[config.mk]
export PLATFORM = asap7
export DESIGN_NAME = bus_stream_producer_flat
export DESIGN_NICKNAME = d
export VERILOG_FILES = /design/src/rtl/bus_stream_producer_if.sv /design/src/rtl/bus_stream_producer.sv /design/src/flat_wrapper.sv
export SDC_FILE = /design/constraint.sdc
export NUM_CORES = 1
export LEC_CHECK = 0
export ABC_AREA = 1
export BUFFER_PORTS_ARGS = -buffer_cell BUFx2_ASAP7_75t_R
export CAP_MARGIN = 20
export CORE_MARGIN = 1.5
export CORE_UTILIZATION = 25
export CORNER = BC
export DETAILED_ROUTE_END_ITERATION = 12
export SYNTH_ARGS = -nofsm -noshare
export SYNTH_HDL_FRONTEND = slang
export SYNTH_SLANG_ARGS = --single-unit
[constraint.sdc]
# times in ps, capacitances in fF
create_clock -name i_clk -period 290 [get_ports i_clk]
set_input_delay 29 -clock i_clk [delete_from_list [all_inputs] [get_ports i_clk]]
set_output_delay 29 -clock i_clk [all_outputs]
set_load 0.5 [all_outputs]
[src/rtl/bus_stream_producer_if.sv]
// ============================================================================
// Module   : bus (interface)
// Brief    : Simple valid/data stream bus with no backpressure.
// Revision : 1.0 - initial release
// ============================================================================
`default_nettype none

interface bus #(
    parameter int p_width = 32
) (
    input logic clk
);
    logic               valid;
    logic [p_width-1:0] data;

    modport producer (input clk, output valid, output data);
    modport consumer (input clk, input valid, input data);
endinterface

`default_nettype wire

[src/rtl/bus_stream_producer.sv]
// ============================================================================
// Module   : bus_stream_producer
// Brief    : FIFO-buffered transmitter driving a bus interface with a
//            programmable idle gap between words.
// Revision : 1.0 - initial release
// ============================================================================
`default_nettype none

module bus_stream_producer #(
    parameter int p_width = 32,
    parameter int p_depth = 8,
    parameter int p_gap_w = 4
) (
    input  logic                       i_clk,
    input  logic                       i_rst_n,
    input  logic                       i_push,
    input  logic [p_width-1:0]         i_data,
    input  logic                       i_enable,
    input  logic [p_gap_w-1:0]         i_gap,
    output logic                       o_full,
    output logic                       o_empty,
    output logic [$clog2(p_depth):0]   o_level,
    output logic                       o_overflow,
    bus.producer                       bus_if
);

    localparam int c_AW = $clog2(p_depth);

    localparam logic [c_AW:0]        c_PTR_ONE = {{c_AW{1'b0}}, 1'b1};
    localparam logic [c_AW:0]        c_DEPTH   = c_PTR_ONE << c_AW;
    localparam logic [p_gap_w-1:0]   c_GAP_ONE = {{(p_gap_w-1){1'b0}}, 1'b1};

    localparam logic [1:0] c_IDLE = 2'd0;
    localparam logic [1:0] c_SEND = 2'd1;
    localparam logic [1:0] c_GAP  = 2'd2;

    logic [p_width-1:0] r_mem [p_depth];
    logic [c_AW:0]      r_wptr;
    logic [c_AW:0]      r_rptr;
    logic [c_AW:0]      r_level;
    logic               r_full;
    logic               r_empty;
    logic               r_overflow;

    logic [1:0]         r_state;
    logic [p_gap_w-1:0] r_gap_cnt;
    logic               r_valid;
    logic [p_width-1:0] r_data;

    logic               w_pop;
    logic               w_push;
    logic [c_AW:0]      w_level_nxt;
    logic [p_width-1:0] w_head;

    assign w_head = r_mem[r_rptr[c_AW-1:0]];

    // The gap expiry cycle may issue the next word directly, so a gap of g
    // yields exactly g idle cycles between words.
    always_comb begin
        w_pop = 1'b0;
        case (r_state)
            c_IDLE:  w_pop = i_enable && !r_empty;
            c_SEND:  w_pop = (i_gap == '0) && i_enable && !r_empty;
            c_GAP:   w_pop = (r_gap_cnt == '0) && i_enable && !r_empty;
            default: w_pop = 1'b0;
        endcase
    end

    assign w_push = i_push && (!r_full || w_pop);

    always_comb begin
        w_level_nxt = r_level;
        if (w_push && !w_pop) begin
            w_level_nxt = r_level + c_PTR_ONE;
        end else if (!w_push && w_pop) begin
            w_level_nxt = r_level - c_PTR_ONE;
        end
    end

    always_ff @(posedge i_clk) begin
        if (w_push) begin
            r_mem[r_wptr[c_AW-1:0]] <= i_data;
        end
    end

    always_ff @(posedge i_clk or negedge i_rst_n) begin
        if (!i_rst_n) begin
            r_wptr     <= '0;
            r_rptr     <= '0;
            r_level    <= '0;
            r_full     <= 1'b0;
            r_empty    <= 1'b1;
            r_overflow <= 1'b0;
        end else begin
            if (w_push) begin
                r_wptr <= r_wptr + c_PTR_ONE;
            end
            if (w_pop) begin
                r_rptr <= r_rptr + c_PTR_ONE;
            end
            if (i_push && !w_push) begin
                r_overflow <= 1'b1;
            end
            r_level <= w_level_nxt;
            r_full  <= (w_level_nxt == c_DEPTH);
            r_empty <= (w_level_nxt == '0);
        end
    end

    always_ff @(posedge i_clk or negedge i_rst_n) begin
        if (!i_rst_n) begin
            r_state   <= c_IDLE;
            r_gap_cnt <= '0;
            r_valid   <= 1'b0;
            r_data    <= '0;
        end else begin
            case (r_state)
                c_IDLE: begin
                    if (w_pop) begin
                        r_data  <= w_head;
                        r_valid <= 1'b1;
                        r_state <= c_SEND;
                    end else begin
                        r_valid <= 1'b0;
                    end
                end
                c_SEND: begin
                    if (w_pop) begin
                        r_data  <= w_head;
                        r_valid <= 1'b1;
                    end else if (i_gap != '0) begin
                        r_valid   <= 1'b0;
                        r_gap_cnt <= i_gap - c_GAP_ONE;
                        r_state   <= c_GAP;
                    end else begin
                        r_valid <= 1'b0;
                        r_state <= c_IDLE;
                    end
                end
                c_GAP: begin
                    if (r_gap_cnt == '0) begin
                        if (w_pop) begin
                            r_data  <= w_head;
                            r_valid <= 1'b1;
                            r_state <= c_SEND;
                        end else begin
                            r_valid <= 1'b0;
                            r_state <= c_IDLE;
                        end
                    end else begin
                        r_valid   <= 1'b0;
                        r_gap_cnt <= r_gap_cnt - c_GAP_ONE;
                    end
                end
                default: begin
                    r_valid <= 1'b0;
                    r_state <= c_IDLE;
                end
            endcase
        end
    end

    assign bus_if.valid = r_valid;
    assign bus_if.data  = r_data;
    assign o_full       = r_full;
    assign o_empty      = r_empty;
    assign o_level      = r_level;
    assign o_overflow   = r_overflow;

endmodule

`default_nettype wire

[src/flat_wrapper.sv]
// flat-port wrapper written by rule: the top's interface ports become plain ports
module bus_stream_producer_flat 
#(
    parameter int p_width = 32,
    parameter int p_depth = 8,
    parameter int p_gap_w = 4
)
  (i_clk, i_rst_n, i_push, i_data, i_enable, i_gap, o_full, o_empty, o_level, o_overflow, clk, bus_if_valid, bus_if_data);
  bus #(.p_width(p_width)) bus_if_i (.clk(clk));
  input  logic i_clk;
  input  logic i_rst_n;
  input  logic i_push;
  input  logic [p_width-1:0] i_data;
  input  logic i_enable;
  input  logic [p_gap_w-1:0] i_gap;
  output logic o_full;
  output logic o_empty;
  output logic [$clog2(p_depth):0] o_level;
  output logic o_overflow;
  input wire logic clk;
  output wire logic [$bits(bus_if_i.valid)-1:0] bus_if_valid;
  output wire logic [$bits(bus_if_i.data)-1:0] bus_if_data;
  assign bus_if_valid = bus_if_i.valid;
  assign bus_if_data = bus_if_i.data;
  bus_stream_producer #(.p_width(p_width), .p_depth(p_depth), .p_gap_w(p_gap_w)) u_core (.i_clk(i_clk), .i_rst_n(i_rst_n), .i_push(i_push), .i_data(i_data), .i_enable(i_enable), .i_gap(i_gap), .o_full(o_full), .o_empty(o_empty), .o_level(o_level), .o_overflow(o_overflow), .bus_if(bus_if_i));
endmodule
==> results.yml, run 1 <==
worst_setup_path:
  arrival_ps: 318
  cpMaxStageDelayCell: "DFFASRHQNx1"
  r2r_setup_slack_ps: 22
  crit_path_start_kind: "flop"
  ff2ff_path_depth: 9
  worst-endpoint-required_ps: 341
  crit_path_cell_trace: "INVx2, NOR2x2, OAI21x1, NAND3x2, AO21x2, NOR2x2, BUFx8, AO21x1, OAI21x1"
  critPathMaxFanout: 62
  critical_path_class: "flop to flop"
  r2r-start: "u_core.r_state[0]"
  timing.rr.end: "u_core.r_mem[7][11]"
  end_kind: "flop"
  slowest_delay_ps: 47
routing:
  wl_per_cell_um: 2.511
  drcViolationCount: 0
  vias: 14580
  vias_per_cell: 7.392
  first_pass_iters: 4
  first_iter_violations: 255
  drt_wl_total_um: 4951
  antenna_left: 0
sta:
  setup_violations_final: 0
  grt_setup_unrepaired: "false"
  finalCritPeriodShare: 0.9239
  finalSetupTns_ps: 0
  drv_slew: 0
  final.setup_skew_ps: 6.956
  hold_viol: 0
  worst_pin_slew_ps: 152.6
  relSlewSlack: 0.5230
  finalHoldWorstSlack_ps: 2.712
  fmax_ghz: 3.732
  post-route-min-period_ps: 267.9
cells_and_area:
  mostFrequentLayoutCell: "AO21x1"
  antennaDiodeCount: 0
  layout-drive-gt1-share: 0.2042
  layout.core_utilization: 0.2766
  finalNetCount: 1733
  flow.area_growth_from_synthesis_pct: 9.152
  most-common-layout-cells: "AO21x1 (554), OAI21x1 (294), DFFHQNx1 (256)"
  fill_cell_instance_count_of_the_final_layout: 3714
global_route:
  grt.total_usage: 0.05621
  grt_pass1_wl_um: 7513
  number_of_global_route_vias_before_repair: 13710
  grt_max_degree: 89
  overflow: 0
yosys:
  post_synth.cell_area_avg_um2: 0.1338
  yosys.cell_types.count: 23
  ys_ff_latch: 308
  postSynthCellCount: 1596
  synth.yosys.warnings: 1
  netlist_area_pre_place_um2: 213.5
  ys_seq_area_frac: 0.4420
cts:
  tritoncts: "built"
  tritoncts_num_sinks: 308
  cts.clk_slew.worst_paths_ps: 13
  clockRootBuffer: "BUFx8"
  h-tree-depth: 1
  cts_max_path_buffers: 3
  numCtsBuffers: 18
  worst_skew_pair.late_latency_ps: 71
power_and_ir_drop:
  powerDensity_nw_per_um2: 42770
  peakVddDrop_mv: 14.35
  power_leakage_nw: 119.5
  design_power_total_mw: 9.966
placed_design:
  globalplace.congestion: 0.5356
  io_buffer_count: 79
  hpwlAfterDp_um: 3009
floorplan:
  fp.dieArea_um2: 1038
  core_area_um2: 842.4
  die_height_um: 32.22
  io-pin-count: 81
  num_rows: 107
  die_width_um: 32.22
  initial_utilization: 0.2534
worst_hold_path:
  min_path_type: "input port to async pin"
outcome:
  status: "complete, no violations"
run:
  max_cap_violations: 0
==> sequential cells by signal (all words and copies together) (netlist names) <==
| register | cells |
|---|---|
| u_core.bus_if.data | 32 |
| u_core.bus_if.valid | 1 |
| u_core.o_empty | 1 |
| u_core.o_full | 1 |
| u_core.o_level | 4 |
| u_core.o_overflow | 1 |
| u_core.r_gap_cnt | 4 |
| u_core.r_mem | 256 |
| u_core.r_rptr | 3 |
| u_core.r_state | 2 |
| u_core.r_wptr | 3 |
==> worst max path at each step <==
stage	from	end	depth (start not counted)
floorplan	u_core.r_state[0]	u_core.r_mem[2][11]	10
global placement	u_core.r_state[0]	u_core.r_mem[6][14]	9
detailed placement	u_core.r_state[0]	u_core.r_mem[6][14]	9
CTS	u_core.r_state[0]	u_core.r_mem[6][16]	9
global route	u_core.r_state[0]	u_core.r_mem[7][11]	9
finish	u_core.r_state[0]	u_core.r_mem[7][11]	9
==> cells by family (layout without fill, tap and decap cells) <==
logic type,count (synthesis),count (layout),share of synthesized area
compound gates,854,854,0.3909
flops,308,308,0.4420
buf+inv,231,288,0.07629
simple gates,189,189,0.08086
xor+xnor,13,13,0.009766
other cells,1,52,0.0002049
==> critical path, delay by kind of cell (launching register included) <==
kind | cells | cell delay [ps]
buf+inv | 2 | 45
simple gates | 3 | 55
compound gates | 4 | 79
flops | 1 | 47
==> stage by stage <==
stage	area, µm²	setup WS (ps)	instances
2_1_floorplan	215.7	67.20	1647
3_3_place_gp	221.7	15.22	1900
3_5_place_dp	221.7	16.54	1900
4_1_cts	232.8	10.27	1971
5_1_grt	233.0	9.455	1972
6_report	233.0	22.08	1972
==> final cells by class <==
cell class / instances / area (µm²) / area share
clock buffers: 29 / 7.844 / 0.03366
clock inverters: 3 / 0.4957 / 0.002127
inverters: 93 / 4.112 / 0.01764
multi-input cells: 1056 / 102.8 / 0.4411
flip-flops and latches: 308 / 94.36 / 0.4050
well taps: 268 / 7.815 / 0.03354
tie cells: 52 / 2.274 / 0.009761
repair buffers: 163 / 13.33 / 0.05719
==> timing repair <==
item,4_1_cts,5_1_grt
resized for setup,0,3
setup buffers,0,1
hold buffers,39,0
endpoints found under the setup margin,0,29
endpoints found under the hold margin,284,0
==> synth_stat cells (all sizes together) <==
library cell,count,area share
AND2,130,0.053
AO21,555,0.23
AOI21,5,0.0027
BUF,138,0.057
DFFASRHQN,52,0.092
DFFHQN,256,0.35
INV,93,0.019
NAND2,27,0.011
NAND3,2,0.0021
NOR2,26,0.012
NOR3,3,0.0023
OAI21,294,0.16
OR2,1,0.00041
TIEHI,1,0.00020
XNOR2,2,0.0015
XOR2,11,0.0083
==> power by group <==
part	switching [mW]	internal (mW)	leakage, nW	total (mW)
Combinational	2.59	2.42	66.0	5.01
Sequential	0.476	3.13	45.5	3.60
Clock	0.587	0.766	7.97	1.35
Total	3.65	6.32	119	9.97
==> metal layers <==
metal	part of all wire	global-route usage	wire length, µm
M6	0	0	0
M2	0.40	0.1302	2005
M5	0.016	0.007149	80
M3	0.51	0.1221	2526
M7	0	0	0
M4	0.068	0.01043	338
Power figures use the tool's default switching activity.
==> run 2, diff against run 1 <==
--- a/config.mk
+++ b/config.mk
@@ -5,7 +5,6 @@
 export SDC_FILE = /design/constraint.sdc
 export NUM_CORES = 1
 export LEC_CHECK = 0
-export ABC_AREA = 1
 export BUFFER_PORTS_ARGS = -buffer_cell BUFx2_ASAP7_75t_R
 export CAP_MARGIN = 20
 export CORE_MARGIN = 1.5
==> run 2 against run 1 <==
Effect of this change:
- synthesized cell count rose by 12%
- design area rose by 2.5%
- non-clock buffer count rose by 48
- combinational power fell by 18%
- global-route usage rose by 0.24 points
- die area rose by 2.4%
- final cell count rose by 11%
- largest cell class unchanged
==> results.yml, run 2 <==
cts:
  worst_skew_pair.late_latency_ps: 68
  postCtsSetupRepairBufs: 0
  clockRootBuffer: "BUFx8"
  cts_max_path_buffers: 3
  ctsResizeCount: 0
  tritoncts: "built"
  tritoncts_num_sinks: 308
  numCtsBuffers: 18
  h-tree-depth: 1
  cts.clk_slew.worst_paths_ps: 14
  ctsHoldBuffers: 81
sta:
  setup_violations_final: 0
  relSlewSlack: 0.5418
  worst_slack_ps: 23.30
  drv_slew: 0
  worst_pin_slew_ps: 146.6
  finalCritPeriodShare: 0.9197
  finalSetupTns_ps: 0
  final.setup_skew_ps: 6.550
  fmax_ghz: 3.750
  grt_setup_unrepaired: "false"
  hold_viol: 0
  post-route-min-period_ps: 266.7
routing:
  antenna_left: 0
  first_iter_violations: 480
  drcViolationCount: 0
  vias_per_cell: 7.260
  vias: 15840
  first_pass_iters: 4
  wl_per_cell_um: 2.469
  drt_wl_total_um: 5387
yosys:
  post-synth-top-area-fraction: 0.3407
  postSynthCellCount: 1783
  ys_seq_area_frac: 0.4307
  yosys.cell_types.count: 37
  synth_comb_area_leader: "simple AND/OR/NAND/NOR gates"
  post_synth_fa_ha_maj_area_fraction: 0
  yosysMostFrequentCell: "INVx1"
  synth_top_cell_by_area: "DFFHQNx1"
  synth.cells.most_frequent: "INVx1 (310), AND3x1 (294), DFFHQNx1 (256)"
  postSynth.topFlopCell: "DFFHQNx1"
  ys_top_cells_by_area: "DFFHQNx1 (34%), AND3x1 (12%), DFFASRHQNx1 (9.0%)"
  ys_ff_latch: 308
  synth-xor-area-share: 0.008052
  synth_simple_gate_area_share: 0.2164
  synth.yosys.warnings: 1
  netlist_area_pre_place_um2: 219.1
  post_synth.cell_area_avg_um2: 0.1229
  compound_gate_portion_of_the_synthesized_area: 0.2094
  async_reset_ff_frac: 0.1688
placed_design:
  post_dp_cell_area_um2: 225.0
  placement.setup.worst_slack_ps: 28.90
  io_buffer_count: 79
  hpwlAfterDp_um: 3269
  globalplace.congestion: 0.5414
worst_hold_path:
  min_path_type: "input port to async pin"
worst_setup_path:
  arrival_ps: 323
  crit_path_start_kind: "flop"
  critPathMaxFanout: 23
  end_kind: "flop"
  crit_path_cell_trace: "INVx2, OR3x1, AO31x2, BUFx3, NAND2x2, BUFx6f, AO21x2"
  worst-endpoint-required_ps: 346
  critical_path_class: "flop to flop"
  cpMaxStageDelayCell: "DFFASRHQNx1"
  slowest_delay_ps: 59
power_and_ir_drop:
  peakVddDrop_mv: 8.719
  p_sw_mw: 2.983
  internal_power_of_the_cells_mw: 5.744
  powerDensity_nw_per_um2: 36560
  share_clk_of_total_power: 0.148
  power.combinational.fraction: 0.471
  power.share.sequential: 0.381
  netSwitchingFraction: 0.3418
  design_power_total_mw: 8.727
  power_leakage_nw: 142.9
floorplan:
  die_width_um: 32.60
  io-pin-count: 81
  die_height_um: 32.60
  num_rows: 109
  fp.dieArea_um2: 1063
  core_area_um2: 869.3
  initial_utilization: 0.2520
global_route:
  grt_pass1_wl_um: 7979
  grt.busiest_layer: "M2"
  overflow: 0
  grt_max_degree: 68
  gr-usage-m2: 0.1414
  number_of_global_route_vias_before_repair: 13870
  grt.total_usage: 0.05860
  groute.layer.m3.usage: 0.1211
  gr-usage-m4: 0.01219
cells_and_area:
  antennaDiodeCount: 0
  layout.core_utilization: 0.2746
  flow.area_growth_from_synthesis_pct: 8.964
  postLayoutCellArea_um2: 238.7
  most-common-layout-cells: "INVx1 (310), AND3x1 (294), DFFHQNx1 (256)"
  finalNetCount: 1938
  mostFrequentLayoutCell: "INVx1"
  flip_flop_count_of_the_largest_register_after_layout: 256
  layout-drive-gt1-share: 0.2865
outcome:
  status: "complete, no violations"
run:
  max_cap_violations: 0
-- run 2: cell count changes after synthesis, sizes merged, moves of 121 or more --
cell   delta
AND3    +294
OAI21   -290
AO21    -259
INV     +219
OA211   +132
AND2    -121
-- run 2: cell families after synthesis --
family / after synthesis
buffers and inverters: 480
XOR/XNOR: 11
other: 1
AND/OR/NAND/NOR: 533
AO/OA/AOI/OAI: 450
flip-flops: 308
-- run 2: final timing paths --
check	cells after the start	end	from	slack, ps
worst min-delay path	3	u_core.r_state[0]	i_rst_n	2
worst max-delay path	7	u_core.r_mem[5][19]	u_core.r_state[0]	23
worst min register to register	1	u_core.o_overflow	u_core.o_overflow	39
worst max register to register	7	u_core.r_mem[5][19]	u_core.r_state[0]	23
min in group i_clk	4	u_core.r_mem[1][30]	i_data[30]	3
max in group asynchronous	4	u_core.bus_if.data[16]	i_rst_n	225
-- run 2: metrics by stage --
step / instances / hold WS [ps]
floorplan: 1834 / 3.208
global placement: 2069 / 37.97
detailed placement: 2069 / 38.31
CTS: 2182 / 0.1345
global route: 2182 / 0.3262
finish: 2182 / 2.195
-- run 2: cell type report --
type,count,area (µm²)
well taps,273,7.961
repair buffers,211,17.58
tie cells,52,2.274
clock buffers,30,7.363
clock inverters,2,0.4374
fillers,3842,630.6
inverters,312,13.69
flip-flops and latches,308,94.36
multi-input cells,994,95.06
-- run 2: worst max-delay path: cells and delay by family, from the launching register on --
family	cells	cell delay, ps
buffers and inverters	3	76
AND/OR/NAND/NOR	2	64
flip-flops	1	59
AO/OA/AOI/OAI	2	44
-- run 2: power groups by stage --
stage          Sequential, mW  Combinational [mW]  Clock, mW
2_1_floorplan            3.33                3.67          0
3_3_place_gp             3.38                4.03          0
3_5_place_dp             3.39                4.06          0
4_1_cts                  3.33                4.11       1.30
5_1_grt                  3.36                4.31       1.35
6_report                 3.33                4.11       1.29
-- run 2: routing by layer --
layer	wire, µm	vias up
M1	-	6039
M2	2202	8891
M3	2616	832
M4	477	78
M5	89	2
M6	1	0
M7	0	-
==> run 3, diff against run 2 <==
--- a/config.mk
+++ b/config.mk
@@ -7,6 +7,7 @@
 export LEC_CHECK = 0
 export BUFFER_PORTS_ARGS = -buffer_cell BUFx2_ASAP7_75t_R
 export CAP_MARGIN = 20
+export CORE_ASPECT_RATIO = 0.75
 export CORE_MARGIN = 1.5
 export CORE_UTILIZATION = 25
 export CORNER = BC
==> run 3 against run 2 <==
Effect of this change:
- fmax down 1.3%
- setup slack lost 3.5 ps
- final cell count down 1.4%
- sequential power is essentially flat
- first-iteration DRC count rose by 18%
- clock skew down 0.24 ps
- sequential cell count is the same
- critical endpoint is now u_core.bus_if.data[18]
- largest cell class unchanged
==> results.yml, run 3 (synthesized netlist as in run 2, its figures left out) <==
outcome:
  status: "complete, no violations"
sta:
  fmax_ghz: 3.700
  setup_violations_final: 0
  drv_slew: 0
  finalCritPeriodShare: 0.9319
  grt_setup_unrepaired: "false"
  relSlewSlack: 0.6243
  post-route-min-period_ps: 270.2
  hold_viol: 0
  final.setup_skew_ps: 6.308
  worst_pin_slew_ps: 120.2
  finalSetupTns_ps: 0
worst_setup_path:
  crit_path_start_kind: "flop"
  ff2ff_path_depth: 6
  critical_path_class: "flop to flop"
  end_kind: "flop"
  arrival_ps: 322
  r2r-start: "u_core.r_gap_cnt[1]"
  r2r_setup_slack_ps: 20
  cpMaxStageDelayCell: "DFFASRHQNx1"
  timing.rr.end: "u_core.bus_if.data[18]"
  cpLargestDelayFamily: "simple AND/OR/NAND/NOR gates"
  critPathMaxFanout: 37
  crit_path_cell_trace: "AND4x1, NOR3x1, OR3x2, INVx3, AND3x1, AO21x1"
  path_buf_inv: 1
  worst-endpoint-required_ps: 342
  slowest_delay_ps: 53
cts:
  postCtsSetupRepairBufs: 0
  ctsResizeCount: 0
  ctsHoldBuffers: 76
  cts_max_path_buffers: 3
  tritoncts_num_sinks: 308
  worst_skew_pair.late_latency_ps: 68
  numCtsBuffers: 17
  tritoncts: "built"
  cts.clk_slew.worst_paths_ps: 15
  clockRootBuffer: "BUFx8"
  h-tree-depth: 1
power_and_ir_drop:
  peakVddDrop_mv: 9.340
  netSwitchingFraction: 0.3488
  powerDensity_nw_per_um2: 36440
  power.combinational.fraction: 0.479
  internal_power_of_the_cells_mw: 5.645
  p_sw_mw: 3.024
  share_clk_of_total_power: 0.138
  power.share.sequential: 0.383
  power_leakage_nw: 143.4
cells_and_area:
  mostFrequentLayoutCell: "INVx1"
  layout.core_utilization: 0.2747
  finalNetCount: 1946
  antennaDiodeCount: 0
  fill_cell_instance_count_of_the_final_layout: 3836
  flow.area_growth_from_synthesis_pct: 8.584
  most-common-layout-cells: "INVx1 (310), AND3x1 (294), DFFHQNx1 (256)"
  flip_flop_count_of_the_largest_register_after_layout: 256
  layout-drive-gt1-share: 0.2891
floorplan:
  io-pin-count: 81
  initial_utilization: 0.2529
  fp.dieArea_um2: 1065
  die_height_um: 28.64
  num_rows: 94
  core_area_um2: 866.2
  die_width_um: 37.18
worst_hold_path:
  hold_path.startpoint: "i_data[11]"
  hold-path-cell-count: 4
  min_path_type: "input port to flop"
  whs_endpoint: "u_core.r_mem[2][11]"
routing:
  drcViolationCount: 0
  vias_per_cell: 7.483
  antenna_left: 0
  wl_per_cell_um: 2.553
  first_pass_iters: 4
  vias: 16100
  first_iter_violations: 566
  drt_wl_total_um: 5495
placed_design:
  globalplace.congestion: 0.5466
  hpwlAfterDp_um: 3463
  io_buffer_count: 79
global_route:
  number_of_global_route_vias_before_repair: 14230
  grt_pass1_wl_um: 8164
  grt_max_degree: 68
  overflow: 0
  grt.total_usage: 0.05981
run:
  max_cap_violations: 0
==> run 3: changes by cell type in the layout (fill, tap and decap cells not counted), sizes merged <==
cell     before  now
INV         313  317
BUF         241  243
CKINVDC       1    2
==> run 3: layout make-up <==
| class | count | area (µm²) | share of cell area |
|---|---|---|---|
| Sequential cell | 308 | 94.36 | 0.3966 |
| Clock buffer | 23 | 6.036 | 0.02537 |
| Inverter | 312 | 13.69 | 0.05755 |
| Timing Repair Buffer | 220 | 18.46 | 0.07759 |
| Clock inverter | 7 | 1.137 | 0.004780 |
| Tie cell | 52 | 2.274 | 0.009561 |
| Multi-Input combinational cell | 994 | 95.06 | 0.3996 |
| Tap cell | 236 | 6.882 | 0.02893 |
==> run 3: stage by stage <==
stage / area (µm²) / hold slack (ps) / std cells / setup slack, ps / total power, mW
after CTS: 237.7 / 0.09451 / 2149 / 21.51 / 8.692
final: 237.9 / 2.112 / 2152 / 19.75 / 8.669
after global routing: 237.9 / 0.1162 / 2152 / 13.28 / 8.970
after global placement: 225.0 / 38.59 / 2043 / 29.77 / 7.439
after floorplan: 221.3 / 3.208 / 1834 / 70.28 / 7.007
after detailed placement: 225.0 / 38.77 / 2043 / 26.67 / 7.489
==> run 3: per-layer routing <==
layer | wire, µm | vias to the layer above | track usage
M1 | - | 6054 | -
M2 | 2338 | 9002 | 0.1537
M3 | 2559 | 956 | 0.1175
M4 | 509 | 90 | 0.01186
M5 | 88 | 2 | 0.007195
M6 | 0 | 0 | 0
M7 | 0 | - | 0
==> run 3: tightest hold or removal path, delay by kind of cell <==
kind / cells / cell delay [ps]
AOI/OAI and AO/OA: 1 / 13
buffers and inverters: 2 / 28
and+or+nand+nor: 1 / 12
==> run 3: how the worst max path moves through the flow <==
stage | startpoint | to | slack [ps] | cells after the start
floorplan | u_core.r_state[0] | u_core.r_mem[6][21] | 70 | 7
global placement | i_gap[2] | u_core.bus_if.data[20] | 30 | 7
detailed placement | i_gap[0] | u_core.bus_if.data[22] | 27 | 7
CTS | u_core.r_gap_cnt[1] | u_core.bus_if.data[22] | 22 | 6
global route | u_core.r_gap_cnt[1] | u_core.bus_if.data[20] | 13 | 6
finish | u_core.r_gap_cnt[1] | u_core.bus_if.data[18] | 20 | 6
==> run 3: power groups by stage <==
stage                     Sequential (mW)  Clock [mW]  Combinational (mW)
after floorplan                      3.33           0                3.67
after global placement               3.37           0                4.07
after detailed placement             3.38           0                4.11
after CTS                            3.32        1.21                4.16
after global routing                 3.35        1.26                4.36
final                                3.32        1.20                4.15
